**config.mk**
```make
export PLATFORM = ihp-sg13g2
export DESIGN_NAME = mem_lsu_flat
export DESIGN_NICKNAME = d
export VERILOG_FILES = /design/src/rtl/mem_lsu_if.sv /design/src/rtl/mem_lsu.sv /design/src/flat_wrapper.sv
export SDC_FILE = /design/constraint.sdc
export NUM_CORES = 1
export LEC_CHECK = 0
export ABC_CLOCK_PERIOD_IN_PS = 3380
export BUFFER_PORTS_ARGS = -buffer_cell sg13g2_buf_2
export CORE_MARGIN = 20
export CORE_UTILIZATION = 56
export CTS_CLUSTER_SIZE = 7
export DETAILED_ROUTE_END_ITERATION = 10
export GPL_ROUTABILITY_DRIVEN = 0
export PLACE_DENSITY = 0.88
export SLEW_MARGIN = 15
export SYNTH_ARGS = -nofsm -noshare
export SYNTH_HDL_FRONTEND = slang
export SYNTH_SLANG_ARGS = --single-unit
```
**constraint.sdc**
```tcl
create_clock -name clk -period 3.38 [get_ports clk]
set_clock_uncertainty 0.1 [all_clocks]
set_input_delay 0.338 -clock clk [delete_from_list [all_inputs] [get_ports clk]]
set_output_delay 0.338 -clock clk [all_outputs]
set_load 0.02 [all_outputs]
```
**src/rtl/mem_lsu_if.sv**
```systemverilog
// ---------------------------------------------------------------------------
// mem_lsu_if
//   Bundles the three channels around the load/store unit:
//     request  : req_valid/req_ready handshake plus req_we, req_funct3,
//                req_addr, req_wdata (from the execute stage)
//     response : rsp_valid/rsp_ready handshake plus rsp_rdata, rsp_err
//                (back to the execute stage)
//     memory   : mem_addr, mem_wmask, mem_wdata towards the memory data port,
//                mem_data (1-cycle registered read data) back from it
//   Modports:
//     slave  - the load/store unit itself
//     master - the surrounding core/memory side (or a testbench)
// ---------------------------------------------------------------------------
interface mem_lsu_if;
  logic        req_valid;
  logic        req_ready;
  logic        req_we;
  logic [2:0]  req_funct3;
  logic [31:0] req_addr;
  logic [31:0] req_wdata;

  logic        rsp_valid;
  logic        rsp_ready;
  logic [31:0] rsp_rdata;
  logic        rsp_err;

  logic [31:0] mem_addr;
  logic [3:0]  mem_wmask;
  logic [31:0] mem_wdata;
  logic [31:0] mem_data;

  modport slave (
    input  req_valid, req_we, req_funct3, req_addr, req_wdata,
    input  rsp_ready, mem_data,
    output req_ready, rsp_valid, rsp_rdata, rsp_err,
    output mem_addr, mem_wmask, mem_wdata
  );

  modport master (
    output req_valid, req_we, req_funct3, req_addr, req_wdata,
    output rsp_ready, mem_data,
    input  req_ready, rsp_valid, rsp_rdata, rsp_err,
    input  mem_addr, mem_wmask, mem_wdata
  );
endinterface

```
**src/rtl/mem_lsu.sv**
```systemverilog
// ---------------------------------------------------------------------------
// mem_lsu
//   RV32I load/store initiator. Takes one load or store at a time, drives the
//   memory's byte-masked write port / 1-cycle registered read port, then
//   returns a single response with aligned, extended load data or an error
//   flag (misaligned address or funct3 illegal for the direction).
//
//   Ports:
//     clk    - single clock, all state on the rising edge
//     reset  - asynchronous, active-low
//     bus    - mem_lsu_if.slave (request, response and memory channels)
//
//   Sequence: IDLE -> ISSUE -> DATA -> RESP for loads, IDLE -> ISSUE -> RESP
//   for stores, IDLE -> RESP for rejected requests. Every output except
//   req_ready is a register.
// ---------------------------------------------------------------------------
module mem_lsu (
  input  logic      clk,
  input  logic      reset,
  mem_lsu_if.slave  bus
);

  typedef enum logic [1:0] {
    S_IDLE,
    S_ISSUE,
    S_DATA,
    S_RESP
  } state_t;

  state_t      r_state;
  state_t      w_state_nxt;

  // Request attributes kept for the later states.
  logic        r_we;
  logic [2:0]  r_funct3;
  logic [1:0]  r_off;

  // Registered outputs and their next values.
  logic        r_rsp_valid,  w_rsp_valid_nxt;
  logic        r_rsp_err,    w_rsp_err_nxt;
  logic [31:0] r_rsp_rdata,  w_rsp_rdata_nxt;
  logic [31:0] r_mem_addr,   w_mem_addr_nxt;
  logic [3:0]  r_mem_wmask,  w_mem_wmask_nxt;
  logic [31:0] r_mem_wdata,  w_mem_wdata_nxt;

  logic        w_accept;
  logic        w_illegal;
  logic        w_misaligned;
  logic        w_req_err;
  logic [3:0]  w_st_mask;
  logic [31:0] w_st_data;
  logic [31:0] w_ld_shifted;
  logic [31:0] w_ld_data;

  assign w_accept = (r_state == S_IDLE) && bus.req_valid;

  // -------------------------------------------------------------------------
  // Request classification (combinational on the live request)
  // -------------------------------------------------------------------------
  // NOTE: every signal assigned in an always_comb gets a default first, so no
  // path through the block can leave it unassigned and infer a latch.
  always_comb begin
    w_illegal = 1'b1;
    unique case (bus.req_funct3)
      3'b000, 3'b001, 3'b010: w_illegal = 1'b0;
      3'b100, 3'b101:         w_illegal = bus.req_we;  // unsigned only for loads
      default:                w_illegal = 1'b1;
    endcase
  end

  // funct3[1:0] encodes the access size: 00 byte, 01 half, 10 word.
  assign w_misaligned = ((bus.req_funct3[1:0] == 2'b01) && bus.req_addr[0]) ||
                        ((bus.req_funct3[1:0] == 2'b10) && (bus.req_addr[1:0] != 2'b00));
  assign w_req_err    = w_illegal || w_misaligned;

  // Store lanes: data is replicated across the word so the byte enables alone
  // select which copy the memory keeps.
  always_comb begin
    w_st_mask = 4'b1111;
    w_st_data = bus.req_wdata;
    unique case (bus.req_funct3[1:0])
      2'b00: begin
        w_st_mask = 4'b0001 << bus.req_addr[1:0];
        w_st_data = {4{bus.req_wdata[7:0]}};
      end
      2'b01: begin
        w_st_mask = bus.req_addr[1] ? 4'b1100 : 4'b0011;
        w_st_data = {2{bus.req_wdata[15:0]}};
      end
      default: begin
        w_st_mask = 4'b1111;
        w_st_data = bus.req_wdata;
      end
    endcase
  end

  // Load alignment: bring the addressed byte/halfword down to bit 0, extend.
  assign w_ld_shifted = bus.mem_data >> {r_off, 3'b000};

  always_comb begin
    w_ld_data = 32'd0;
    unique case (r_funct3)
      3'b000:  w_ld_data = {{24{w_ld_shifted[7]}},  w_ld_shifted[7:0]};
      3'b001:  w_ld_data = {{16{w_ld_shifted[15]}}, w_ld_shifted[15:0]};
      3'b010:  w_ld_data = w_ld_shifted;
      3'b100:  w_ld_data = {24'd0, w_ld_shifted[7:0]};
      3'b101:  w_ld_data = {16'd0, w_ld_shifted[15:0]};
      default: w_ld_data = 32'd0;
    endcase
  end

  // -------------------------------------------------------------------------
  // FSM: state register
  // -------------------------------------------------------------------------
  // NOTE: sequential blocks use non-blocking assignments only, so every
  // register samples the pre-edge values regardless of block ordering.
  always_ff @(posedge clk or negedge reset) begin
    if (!reset) begin
      r_state     <= S_IDLE;
      r_we        <= 1'b0;
      r_funct3    <= 3'd0;
      r_off       <= 2'd0;
      r_rsp_valid <= 1'b0;
      r_rsp_err   <= 1'b0;
      r_rsp_rdata <= 32'd0;
      r_mem_addr  <= 32'd0;
      r_mem_wmask <= 4'd0;
      r_mem_wdata <= 32'd0;
    end else begin
      r_state     <= w_state_nxt;
      r_rsp_valid <= w_rsp_valid_nxt;
      r_rsp_err   <= w_rsp_err_nxt;
      r_rsp_rdata <= w_rsp_rdata_nxt;
      r_mem_addr  <= w_mem_addr_nxt;
      r_mem_wmask <= w_mem_wmask_nxt;
      r_mem_wdata <= w_mem_wdata_nxt;
      if (w_accept) begin
        r_we     <= bus.req_we;
        r_funct3 <= bus.req_funct3;
        r_off    <= bus.req_addr[1:0];
      end
    end
  end

  // -------------------------------------------------------------------------
  // FSM: next state
  // -------------------------------------------------------------------------
  always_comb begin
    w_state_nxt = r_state;
    unique case (r_state)
      S_IDLE:  if (bus.req_valid) w_state_nxt = w_req_err ? S_RESP : S_ISSUE;
      S_ISSUE: w_state_nxt = r_we ? S_RESP : S_DATA;
      S_DATA:  w_state_nxt = S_RESP;
      S_RESP:  if (bus.rsp_ready) w_state_nxt = S_IDLE;
      default: w_state_nxt = S_IDLE;
    endcase
  end

  // -------------------------------------------------------------------------
  // FSM: next values of the registered outputs
  // -------------------------------------------------------------------------
  always_comb begin
    w_rsp_valid_nxt = r_rsp_valid;
    w_rsp_err_nxt   = r_rsp_err;
    w_rsp_rdata_nxt = r_rsp_rdata;
    w_mem_addr_nxt  = r_mem_addr;
    w_mem_wmask_nxt = r_mem_wmask;
    w_mem_wdata_nxt = r_mem_wdata;
    unique case (r_state)
      S_IDLE: begin
        if (bus.req_valid) begin
          if (w_req_err) begin
            // Rejected: no memory cycle, respond straight away.
            w_rsp_valid_nxt = 1'b1;
            w_rsp_err_nxt   = 1'b1;
            w_rsp_rdata_nxt = 32'd0;
          end else begin
            w_rsp_err_nxt  = 1'b0;
            w_mem_addr_nxt = {bus.req_addr[31:2], 2'b00};
            if (bus.req_we) begin
              w_mem_wmask_nxt = w_st_mask;
              w_mem_wdata_nxt = w_st_data;
            end
          end
        end
      end
      S_ISSUE: begin
        // Memory samples address/mask at the end of ISSUE; the write enable
        // must not outlive this single cycle.
        w_mem_wmask_nxt = 4'd0;
        if (r_we) begin
          w_rsp_valid_nxt = 1'b1;
          w_rsp_err_nxt   = 1'b0;
          w_rsp_rdata_nxt = 32'd0;
        end
      end
      S_DATA: begin
        w_rsp_valid_nxt = 1'b1;
        w_rsp_err_nxt   = 1'b0;
        w_rsp_rdata_nxt = w_ld_data;
      end
      S_RESP: begin
        if (bus.rsp_ready) w_rsp_valid_nxt = 1'b0;
      end
      default: ;
    endcase
  end

  assign bus.req_ready = (r_state == S_IDLE);
  assign bus.rsp_valid = r_rsp_valid;
  assign bus.rsp_err   = r_rsp_err;
  assign bus.rsp_rdata = r_rsp_rdata;
  assign bus.mem_addr  = r_mem_addr;
  assign bus.mem_wmask = r_mem_wmask;
  assign bus.mem_wdata = r_mem_wdata;

endmodule

```
**src/flat_wrapper.sv**
```systemverilog
// flat-port wrapper written by rule: the top's interface ports become plain ports
module mem_lsu_flat 
  (clk, reset, bus_req_valid, bus_req_we, bus_req_funct3, bus_req_addr, bus_req_wdata, bus_rsp_ready, bus_mem_data, bus_req_ready, bus_rsp_valid, bus_rsp_rdata, bus_rsp_err, bus_mem_addr, bus_mem_wmask, bus_mem_wdata);
  mem_lsu_if bus_i ();
  input  logic clk;
  input  logic reset;
  input wire logic [$bits(bus_i.req_valid)-1:0] bus_req_valid;
  input wire logic [$bits(bus_i.req_we)-1:0] bus_req_we;
  input wire logic [$bits(bus_i.req_funct3)-1:0] bus_req_funct3;
  input wire logic [$bits(bus_i.req_addr)-1:0] bus_req_addr;
  input wire logic [$bits(bus_i.req_wdata)-1:0] bus_req_wdata;
  input wire logic [$bits(bus_i.rsp_ready)-1:0] bus_rsp_ready;
  input wire logic [$bits(bus_i.mem_data)-1:0] bus_mem_data;
  output wire logic [$bits(bus_i.req_ready)-1:0] bus_req_ready;
  output wire logic [$bits(bus_i.rsp_valid)-1:0] bus_rsp_valid;
  output wire logic [$bits(bus_i.rsp_rdata)-1:0] bus_rsp_rdata;
  output wire logic [$bits(bus_i.rsp_err)-1:0] bus_rsp_err;
  output wire logic [$bits(bus_i.mem_addr)-1:0] bus_mem_addr;
  output wire logic [$bits(bus_i.mem_wmask)-1:0] bus_mem_wmask;
  output wire logic [$bits(bus_i.mem_wdata)-1:0] bus_mem_wdata;
  assign bus_i.req_valid = bus_req_valid;
  assign bus_i.req_we = bus_req_we;
  assign bus_i.req_funct3 = bus_req_funct3;
  assign bus_i.req_addr = bus_req_addr;
  assign bus_i.req_wdata = bus_req_wdata;
  assign bus_i.rsp_ready = bus_rsp_ready;
  assign bus_i.mem_data = bus_mem_data;
  assign bus_req_ready = bus_i.req_ready;
  assign bus_rsp_valid = bus_i.rsp_valid;
  assign bus_rsp_rdata = bus_i.rsp_rdata;
  assign bus_rsp_err = bus_i.rsp_err;
  assign bus_mem_addr = bus_i.mem_addr;
  assign bus_mem_wmask = bus_i.mem_wmask;
  assign bus_mem_wdata = bus_i.mem_wdata;
  mem_lsu u_core (.clk(clk), .reset(reset), .bus(bus_i));
endmodule
```
### Word level (Yosys, flattened, before mapping)

Index checks and enable logic that the tools add are counted.

* shift-type cells: 2
* $add $sub $neg: 0
* multipliers: 0
* reduce and logical (&&, ||, !) cells: 21
* divide/modulo/power cells: 0
* muxes and demuxes: 27
* bitwise operators: 1
* equality and inequality tests: 19
* order comparisons: 0

Operators with widths (number)
* $pmux W32 S5: 1
* $mux W32: 3
* $pmux W32 S3: 1
* $pmux W32 S2: 1
* $shr A32 B5 Y32: 1
* $mux W4: 4
* $pmux W4 S2: 2
* $reduce_and A4 Y1: 4
* $eq A3 B3 Y1 const B: 4
* $mux W1: 8
* $ne A2 B2 Y1 const B: 4
* $pmux W2 S4: 1
* $eq A2 B2 Y1 const B: 3
* $eq A3 B1 Y1 const B: 2
* $eq A3 B2 Y1 const B: 2
* $logic_not A3 Y1: 2
* $mux W2: 3
* $reduce_and A3 Y1: 2
* $eq A2 B1 Y1 const B: 2
* $logic_not A2 Y1: 2
* $ne A2 B1 Y1 const B: 2
* $pmux W1 S4: 1
* $reduce_bool A2 Y1: 2
* $shl A1 B2 Y4 const A: 1
* 9 further kinds: 12

* bits of input ports: 104
* bits in latches: 0
* output and inout port bits: 103
* register bits after elaboration: 108
* word-level logic and storage cells: 80
* bits in read-only memories: 0
* memory bits (writable): 0
* memories: 0

### Logic depth before layout (Yosys ltp)

Gate-level depths: netlist (run 1).

* depth after elaboration: 7
* depth in mapped cells: 8
* gate-level depth less buffers: 4

### Worst setup path after synthesis (run 1)

Ideal clock, no wire load.

* kind: input -> register
* start point: input bus_req_funct3[0]
* end point: register u_core.r_mem_wdata[0], in the netlist u_core.bus.mem_wdata[0]
* data arrival time: 1.178 ns
* stages: 5
* setup slack: 1.980 ns
* required time: 3.158 ns
* path buffers: 1
* setup time: 0.122 ns
* cell sequence: a221oi_1 -> nor2_2 -> nor2_2 -> buf_8 -> mux2_1

* word-level cells in the longest chain between the ends: 6
* elaborated cells on any way between the ends: 16
* those cells by class: eq/ne: 6; mux: 1; bitwise: 1; reduce/logical: 8

RTL lines
* start, declared: RTL line flat_wrapper.sv:9 `input wire logic [$bits(bus_i.req_funct3)-1:0] bus_req_funct3;`
* $eq A3 B1 Y1, or another cell as far along: RTL line mem_lsu.sv:64 `unique case (bus.req_funct3)`
* $reduce_or A3 Y1, or another cell as far along: RTL line mem_lsu.sv:64
* $pmux W1 S2 or $logic_or A1 B1 Y1 (tied branches): RTL line mem_lsu.sv:64, mem_lsu.sv:72
* $logic_or A1 B1 Y1 *: RTL line mem_lsu.sv:74 `assign w_req_err = w_illegal || w_misaligned;`
* $not A1 Y1 (no source line) *
* $reduce_and A4 Y1 (no source line) *
* end signal, assigned: RTL line mem_lsu.sv:136 `r_mem_wdata <= w_mem_wdata_nxt;`
* end, declared: RTL line mem_lsu.sv:44 `logic [31:0] r_mem_wdata, w_mem_wdata_nxt;`

Mark *: on every way between the ends. The rest lies on a longest branch, timed or not.
A chain may end at the register's enable or synchronous reset.

### Final worst setup path (run 1)

* start point: register u_core.r_state[1]
* end point: register u_core.r_mem_wdata[8], in the netlist u_core.bus.mem_wdata[8]

* word-level cells in the longest chain between the ends: 2

RTL lines
* start, declared: RTL line mem_lsu.sv:30 `state_t r_state;`
* start signal, assigned: RTL line mem_lsu.sv:130 `r_state <= w_state_nxt;`
* $logic_not A2 Y1: RTL line mem_lsu.sv:169 `unique case (r_state)`
* $reduce_and A4 Y1 (no source line)

No other way between the ends.

==> impl_metrics.env, run 1 <==
export IMPL_core_rowCount=34
export IMPL_via_per_inst=6.46
export IMPL_period_needed_ps=1760
export IMPL_wire_per_inst_um=32.5
export IMPL_synth_avg_cell_area_um2=19.7
export IMPL_io_pins=207
export IMPL_peakVddDrop_mv=4.96
export IMPL_criticalPathCategory="reg -> reg"
export IMPL_cts_num_sinks=108
export IMPL_dieArea_um2=30600
export IMPL_status="finished with violations"
export IMPL_pre_cts_slack_ps=1360
export IMPL_grt_ovfl_total=0
export IMPL_root_buffer="buf_4"
export IMPL_grt_util_all_layers_pct=10.6
export IMPL_drt_iter0_drc=340
export IMPL_rsz0062_at_grt="no"
export IMPL_hold_path_class="in -> reg"
export IMPL_yosys_warnings=1
export IMPL_vias=4895
export IMPL_drive_above_1_share_pct=29.9
export IMPL_fanout_violations=1
export IMPL_fillers=766
export IMPL_timing_final_ws_setup_ps=1620
export IMPL_wirelength_um=24600
export IMPL_cts_tree="built"
export IMPL_critPathArrivalTime_ps=1870
export IMPL_path_max_fanout=8
export IMPL_start_kind="flip-flop"
export IMPL_ctsHoldBuffers=0
export IMPL_antenna_cells=0
export IMPL_slew_headroom_pct=85.4
export IMPL_setup_viol=0
export IMPL_hold_viol=0
export IMPL_cts_buffer_depth=2
export IMPL_layout_nets=860
export IMPL_synth_ff_type="dfrbpq_1"
export IMPL_first_pass_iters=5
export IMPL_regArea_um2=5290
export IMPL_worst_ep_required_time_ps=3500
export IMPL_drc=0
export IMPL_antenna_found_initial=0
export IMPL_hpwlAfterDp_um=20200
export IMPL_cts_buffers=17
export IMPL_port_buffers=204
export IMPL_powerDensity_nw_per_um2=414
export IMPL_htreeDepth=4
export IMPL_synthDistinctLibCells=29
export IMPL_start_util_pct=59.0
export IMPL_multiInputGateArea_um2=4290
export IMPL_clk_latency_ps=330
export IMPL_seq_area_frac_synth_pct=52.0
export IMPL_ys_seq_elements=108
export IMPL_nWellTaps=0
export IMPL_cts_setup_buffers=0
export IMPL_first_global_vias=4950
export IMPL_max_cap_violations=0
export IMPL_slew_violations=0
export IMPL_violations="max-fanout violations"
export IMPL_crit_path_end_kind="flip-flop"
export IMPL_worstMarginPinSlew_ps=365
export IMPL_post_route_period_util_pct=52.0
export IMPL_fmax_mhz=569
export IMPL_die_h_um=175
export IMPL_core_area_um2=17300
export IMPL_grt_max_degree=17
export IMPL_grt_pass1_wl_um=36800
export IMPL_drtAntennaViolNets=0
export IMPL_syn_inst=516
export IMPL_cts_resized=0
export IMPL_clk_pin_slew_ps=40
export IMPL_dieWidth_um=175
export IMPL_tns_ps=0
export IMPL_regToRegSetupSlack_ps=1620
export IMPL_syn_cell_area_um2=10200
export IMPL_area_growth_synth_to_final_pct=22.1
export IMPL_p_leak_nw=392
-- area by class of cell --
cell class                      count  share of cell area (%)
Clock buffer                       17                    3.15
Clock inverter                      4                   0.175
Inverter                           23                    1.01
Multi-Input combinational cell    337                    34.5
Sequential cell                   108                    42.5
Tie cell                            2                   0.117
Timing Repair Buffer              267                    18.6
-- sequential cells by signal, summed over array words and instances (netlist names) --
signal,flops
u_core.r_off,2
u_core.bus.rsp_err,1
u_core.bus.mem_addr,30
u_core.bus.mem_wmask,4
u_core.bus.mem_wdata,32
u_core.bus.rsp_valid,1
u_core.r_funct3,3
u_core.r_state,2
u_core.bus.rsp_rdata,32
u_core.r_we,1
-- per-stage QoR --
step	hold WS [ps]	std cells	area [um2]	total power [mW]	utilization, %
finish	70.3	758	12400	5.15	72.0
detailed placement	177	737	12000	4.49	69.6
CTS	58.5	758	12400	5.17	72.0
global route	47.9	758	12400	5.38	72.0
floorplan	186	517	10200	3.79	-
global placement	175	737	12000	4.41	69.6
-- placed cells by master, fill, tap and decap left out, types with 2 or more instances in the layout --
cell and count:
a21o_1 3, a21oi_1 24, a221oi_1 2, a22oi_1 2, and2_1 5, and3_1 8, buf_1 63, buf_2 204
buf_8 16, dfrbpq_1 108, inv_1 27, mux2_1 123, nand2_1 25, nand2b_1 8, nand3_1 26, nor2_1 4
nor2_2 4, nor2b_1 17, nor3_1 4, nor4_1 25, o21ai_1 48, or2_1 3, tielo 2
-- critical path: stages (launching register included) --
cell,delay (ps)
dfrbpq_1,210
nor2_2,130
nand3_1,240
nor2_2,250
buf_1,250
buf_1,240
mux2_1,210
-- synth_stat cells, types with 3 or more instances --
master	count	share of area (%)
inv_1	23	1.2
dfrbpq_1	108	52
buf_8	6	1.4
buf_1	21	1.5
nand2b_1	8	0.71
and3_1	8	1.0
a21o_1	3	0.37
or2_1	3	0.27
nor2_1	4	0.29
nor2b_1	17	1.5
a21oi_1	24	2.1
nor2_2	4	0.43
mux2_1	123	22
and2_1	5	0.45
nand3_1	26	2.3
o21ai_1	48	4.3
buf_2	20	1.8
nand2_1	25	1.8
nor3_1	4	0.36
nor4_1	25	2.7
-- metal layers --
metal | up-vias | wire length (um) | global-route usage, %
Metal1 | 2386 | - | -
Metal2 | 2324 | 13900 | 29.6
Metal3 | 181 | 9690 | 14.2
Metal4 | 4 | 980 | 0.397
Metal5 | - | 8 | 0
-- logic make-up (layout without fill, tap and decap cells) --
| kind of cell | after synthesis | in the layout | synth area share, % |
|---|---|---|---|
| AO/OA/AOI/OAI | 79 | 79 | 7.29 |
| flip-flops | 108 | 108 | 52.0 |
| other | 1 | 2 | 0.0713 |
| buffers and inverters | 70 | 311 | 5.90 |
| AND/OR/NAND/NOR | 134 | 134 | 12.5 |
| multiplexers | 124 | 124 | 22.3 |
-- worst paths after layout --
kind | startpoint | endpoint | cells past startpoint
setup / recovery | u_core.r_state[1]$_DFFE_PN0P_ | u_core.bus.mem_wdata[8]$_DFFE_PN0P_ | 6
hold / removal | bus_rsp_ready | u_core.r_state[1]$_DFFE_PN0P_ | 2
setup reg to reg | u_core.r_state[1]$_DFFE_PN0P_ | u_core.bus.mem_wdata[8]$_DFFE_PN0P_ | 6
hold reg to reg | u_core.r_off[1]$_DFFE_PN0P_ | u_core.r_off[1]$_DFFE_PN0P_ | 2
max in group asynchronous | reset | u_core.bus.mem_wdata[6]$_DFFE_PN0P_ | 4
min in group asynchronous | reset | u_core.r_off[1]$_DFFE_PN0P_ | 1
-- report_power, final --
part / switching, mW / total, mW / internal, mW
sequential: 0.197 / 2.66 / 2.47
combinational: 1.02 / 1.83 / 0.802
clock: 0.301 / 0.662 / 0.361
total: 1.52 / 5.15 / 3.63
No activity file was read; power rests on OpenSTA's default activity.
==> run 2: changes to the inputs <==
- ABC_CLOCK_PERIOD_IN_PS: 3380 -> 1400
- CORE_UTILIZATION: 56 -> 47
- PLACE_DENSITY: 0.88 -> 0.78
- clock period: 3.38 -> 1.4 ns (I/O delays scaled with it)
==> run 2 against run 1 <==
Net effect: the flow still finishes with violations (max-fanout violations); first-iteration DRC count grew 1.2%; sequential share of layout area is 4.4 points lower; combinational power is 150% higher; clock-buffer cell count unchanged; critical path type unchanged; critical endpoint is now u_core.bus.rsp_rdata[10]$_DFFE_PN0P_; largest cell class unchanged; highest routed layer is now Metal4.
==> impl_metrics.env, run 2 (synthesis gave the netlist of run 1 again) <==
export IMPL_drt_iter0_drc=344
export IMPL_core_rowCount=38
export IMPL_rsz0062_at_grt="no"
export IMPL_mostFrequentLayoutCells="buf_2, mux2_1, dfrbpq_1"
export IMPL_die_h_um=187
export IMPL_antenna_cells=0
export IMPL_start_kind="flip-flop"
export IMPL_root_buffer="buf_8"
export IMPL_cts_buffer_depth=2
export IMPL_grt_ovfl_total=0
export IMPL_critPathLaunch="u_core.r_off[1]$_DFFE_PN0P_"
export IMPL_setup_viol=0
export IMPL_clk_latency_ps=290
export IMPL_gr_max_usage_layer="Metal2"
export IMPL_wirelength_um=25200
export IMPL_period_needed_ps=1320
export IMPL_gr_usage_metal3_pct=14.0
export IMPL_tns_ps=0
export IMPL_path_max_fanout=8
export IMPL_p_leak_nw=575
export IMPL_nWellTaps=0
export IMPL_fin_cells=826
export IMPL_drive_above_1_share_pct=30.1
export IMPL_criticalPathCategory="reg -> reg"
export IMPL_hold_viol=0
export IMPL_dieArea_um2=35000
export IMPL_worst_ep_required_time_ps=1480
export IMPL_cts_tree="built"
export IMPL_drtAntennaViolNets=0
export IMPL_crit_family="buffers and inverters"
export IMPL_start_util_pct=48.3
export IMPL_hold_path_class="in -> reg"
export IMPL_final_common_cell="buf_2"
export IMPL_status="finished with violations"
export IMPL_cp_buffers_inverters=3
export IMPL_cts_buffers=17
export IMPL_timing_rr_start="u_core.r_off[1]$_DFFE_PN0P_"
export IMPL_antenna_found_initial=0
export IMPL_dp_cells=754
export IMPL_grtUsagemetal4_pct=0
export IMPL_core_area_um2=21100
export IMPL_utilization_pct=65.8
export IMPL_dieWidth_um=187
export IMPL_vias=4978
export IMPL_layout_nets=928
export IMPL_pre_cts_slack_ps=-190
export IMPL_grt_util_all_layers_pct=9.53
export IMPL_worstMarginPinSlew_ps=314
export IMPL_clk_pin_slew_ps=30
export IMPL_crit_path_end_kind="flip-flop"
export IMPL_critPathArrivalTime_ps=1400
export IMPL_cp_cell_sequence="buf_2 -> buf_2 -> buf_1 -> nor2b_1 -> mux2_1 -> a21oi_1 -> o21ai_1"
export IMPL_max_cap_violations=0
export IMPL_whs_ps=24.8
export IMPL_use_metal2_pct=25.5
export IMPL_cpPeakStageDelay_ps=220
export IMPL_drc=0
export IMPL_stdcell_area_um2=13900
export IMPL_first_pass_iters=4
export IMPL_total_power_mw=13.6
export IMPL_hpwlAfterDp_um=19600
export IMPL_timing_final_ws_setup_ps=76.8
export IMPL_io_pins=207
export IMPL_powerDensity_nw_per_um2=977
export IMPL_slowest_stage="dfrbpq_1"
export IMPL_slew_headroom_pct=87.5
export IMPL_htreeDepth=4
export IMPL_wire_per_inst_um=30.5
export IMPL_grt_max_degree=17
export IMPL_first_global_vias=5186
export IMPL_placed_cell_area_um2=12300
export IMPL_post_route_period_util_pct=94.5
export IMPL_area_growth_synth_to_final_pct=36.3
export IMPL_fanout_violations=1
export IMPL_via_per_inst=6.03
export IMPL_peakVddDrop_mv=10.4
export IMPL_cts_num_sinks=108
export IMPL_slew_violations=0
export IMPL_port_buffers=204
export IMPL_min_from="bus_req_wdata[17]"
export IMPL_grt_pass1_wl_um=38400
export IMPL_crit_top_cell="buf_2"
export IMPL_fmax_mhz=756
export IMPL_violations="max-fanout violations"
run 2: final timing paths:
path | to | slack [ps] | cells past startpoint
worst min register to register | u_core.bus.rsp_rdata[22]$_DFFE_PN0P_ | 190 | 2
worst max register to register | u_core.bus.rsp_rdata[10]$_DFFE_PN0P_ | 80 | 7
max in group asynchronous | u_core.bus.mem_wdata[22]$_DFFE_PN0P_ | 380 | 4
min in group asynchronous | u_core.bus.rsp_rdata[24]$_DFFE_PN0P_ | 360 | 2
worst max-delay path | u_core.bus.rsp_rdata[10]$_DFFE_PN0P_ | 80 | 7
worst min-delay path | u_core.bus.mem_wdata[17]$_DFFE_PN0P_ | 20 | 3
run 2: area by class of cell:
class                   instances  area [um2]
inverters                      23         125
multi-input cells             337        4290
clock buffers                  17         749
repair buffers                335        3400
fillers                       966        7210
clock inverters                 4        21.8
flip-flops and latches        108        5290
tie cells                       2        14.5
run 2: repair_timing:
item,4_1_cts,5_1_grt
gates resized for setup,1,0
endpoints found under the hold margin,45,0
endpoints found under the setup margin,8,6
pin swaps,0,2
setup buffers,0,6
gates cloned,0,0
hold buffers,45,0
run 2: tightest hold or removal path, delay by kind of cell:
kind	cells	cell delay (ps)
multiplexers	2	170
buffers and inverters	1	50
run 2: power breakdown:
part	switching (mW)	internal, mW
logic	2.41	2.09
registers	0.507	5.97
clock network	0.869	1.72
run 2: routing by layer:
layer   vias to the layer above  routed length (um)
Metal1                     2535                   -
Metal2                     2310               14000
Metal3                      133               10500
Metal4                        0                 674
Metal5                        -                   0
==> run 3: changes to the inputs <==
- CELL_PAD_IN_SITES_DETAIL_PLACEMENT: default -> 1
- CELL_PAD_IN_SITES_GLOBAL_PLACEMENT: default -> 2
- CORE_UTILIZATION: 47 -> 31
- PLACE_DENSITY: 0.78 -> default
- PLACE_DENSITY_LB_ADDON: default -> 0.1
- SETUP_SLACK_MARGIN: default -> 0.2
==> run 3 against run 2 <==
Net effect: the run still ends with max-fanout violations unresolved; clock power hardly changed; power is 2.5% higher; design area is 2.8% higher; final cell count is 0.61% higher; non-clock buffer count is 5 higher; worst setup slack better by 120 ps; sequential power hardly changed; fmax is 10% higher; combinational power is 7.3% higher; sequential share of layout area is 1.0 points lower; worst hold slack worse by 18 ps; critical path type unchanged; highest routed layer unchanged.
==> impl_metrics.env, run 3 (synthesis gave the netlist of run 1 again) <==
export IMPL_grt_util_all_layers_pct=7.43
export IMPL_via_per_inst=5.81
export IMPL_grt_ovfl_total=0
export IMPL_route_metal3_wl_um=12900
export IMPL_drt_iter0_drc=142
export IMPL_root_buffer="buf_8"
export IMPL_hold_path_class="in -> async"
export IMPL_grt_pass1_wl_um=40700
export IMPL_slew_violations=0
export IMPL_core_area_um2=32100
export IMPL_dieArea_um2=49000
export IMPL_worst_ep_required_time_ps=1470
export IMPL_htreeDepth=4
export IMPL_critPathArrivalTime_ps=1270
export IMPL_utilization_pct=44.4
export IMPL_antenna_cells=0
export IMPL_start_kind="flip-flop"
export IMPL_dieWidth_um=221
export IMPL_setup_viol=0
export IMPL_first_global_vias=5441
export IMPL_p_leak_nw=1170
export IMPL_vias=4829
export IMPL_slew_headroom_pct=89.4
export IMPL_rsz0062_at_grt="yes"
export IMPL_drtAntennaViolNets=0
export IMPL_placed_cell_area_um2=12400
export IMPL_crit_path_end_kind="flip-flop"
export IMPL_worstMarginPinSlew_ps=266
export IMPL_first_pass_iters=4
export IMPL_whs_ps=6.42
export IMPL_wirelength_um=28100
export IMPL_status="finished with violations"
export IMPL_period_needed_ps=1200
export IMPL_mostFrequentLayoutCells="buf_2, mux2_1, dfrbpq_1"
export IMPL_dr_wl_metal4_um=61
export IMPL_powerDensity_nw_per_um2=974
export IMPL_nWellTaps=0
export IMPL_criticalPathCategory="reg -> reg"
export IMPL_drive_above_1_share_pct=34.9
export IMPL_area_growth_synth_to_final_pct=40.2
export IMPL_wl_metal2_um=15100
export IMPL_timing_rr_start="u_core.r_funct3[0]$_DFFE_PN0P_"
export IMPL_drc=0
export IMPL_antenna_found_initial=0
export IMPL_regArea_um2=5290
export IMPL_cts_buffer_depth=2
export IMPL_layout_nets=933
export IMPL_max_cap_violations=0
export IMPL_multiInputGateArea_um2=4490
export IMPL_die_h_um=221
export IMPL_tns_ps=0
export IMPL_grt_max_degree=17
export IMPL_stdcell_area_um2=14300
export IMPL_wire_per_inst_um=33.8
export IMPL_cts_num_sinks=108
export IMPL_path_max_fanout=6
export IMPL_final_common_cell="buf_2"
export IMPL_hold_viol=0
export IMPL_clk_pin_slew_ps=30
export IMPL_core_rowCount=47
export IMPL_io_pins=207
export IMPL_start_util_pct=31.7
export IMPL_violations="max-fanout violations"
export IMPL_fillers=2110
export IMPL_port_buffers=204
export IMPL_timing_final_ws_setup_ps=200
export IMPL_critPathLaunch="u_core.r_funct3[0]$_DFFE_PN0P_"
export IMPL_cts_tree="built"
export IMPL_fmax_mhz=833
export IMPL_fanout_violations=1
export IMPL_pre_cts_slack_ps=39.7
export IMPL_clk_latency_ps=290
export IMPL_peakVddDrop_mv=9.75
export IMPL_post_route_period_util_pct=85.7
export IMPL_cts_buffers=17
export IMPL_hpwlAfterDp_um=22700
## run 3: cell count changes in the layout (fill, tap and decap cells not counted), sizes merged
cell,previous run,this run
dlygate4sd3,45,50
## run 3: through the flow
| step | power [mW] | cells |
|---|---|---|
| after detailed placement | 11.1 | 755 |
| final | 13.9 | 831 |
| after CTS | 14.0 | 822 |
| after global routing | 14.6 | 831 |
| after floorplan | 9.16 | 517 |
| after global placement | 11.0 | 755 |
## run 3: repair_timing
| item | 4_1_cts | 5_1_grt |
|---|---|---|
| endpoints found under the setup margin | 44 | 15 |
| gates resized for setup | 28 | 18 |
| setup buffers | 2 | 3 |
| pin swaps | 3 | 3 |
| hold buffers | 44 | 6 |
| endpoints found under the hold margin | 44 | 6 |
## run 3: final timing paths
check | slack [ps] | depth (start not counted) | to
worst max register to register | 200 | 5 | u_core.bus.rsp_rdata[20]$_DFFE_PN0P_
worst min-delay path | 6 | 1 | u_core.bus.mem_wmask[2]$_DFFE_PN0P_
worst max-delay path | 200 | 5 | u_core.bus.rsp_rdata[20]$_DFFE_PN0P_
max in group asynchronous | 780 | 3 | u_core.bus.mem_wdata[3]$_DFFE_PN0P_
worst min register to register | 190 | 2 | u_core.bus.rsp_rdata[28]$_DFFE_PN0P_
min in group clk | 10 | 3 | u_core.r_off[1]$_DFFE_PN0P_
## run 3: area by class of cell
cell class	count	area share (%)
flip-flops and latches	108	37.1
multi-input cells	337	31.5
repair buffers	340	25.1
clock buffers	17	5.25
inverters	23	0.877
clock inverters	4	0.153
tie cells	2	0.102
## run 3: critical path, cell delays in order (launching register included)
cell and delay [ps]:
dfrbpq_1 230, buf_2 120, and4_2 230, buf_1 190, nor4_2 100, o21ai_1 110
## run 3: power breakdown
group | internal, mW | switching, mW | total, mW
sequential | 5.97 | 0.496 | 6.47
clock | 1.72 | 0.891 | 2.61
combinational | 2.28 | 2.55 | 4.83
total | 9.97 | 3.93 | 13.9
## run 3: per-layer routing
metal	global-route usage [%]	share of wire (%)
Metal3	12.2	46
Metal5	0	0
Metal2	18.2	54
Metal4	0	0.22
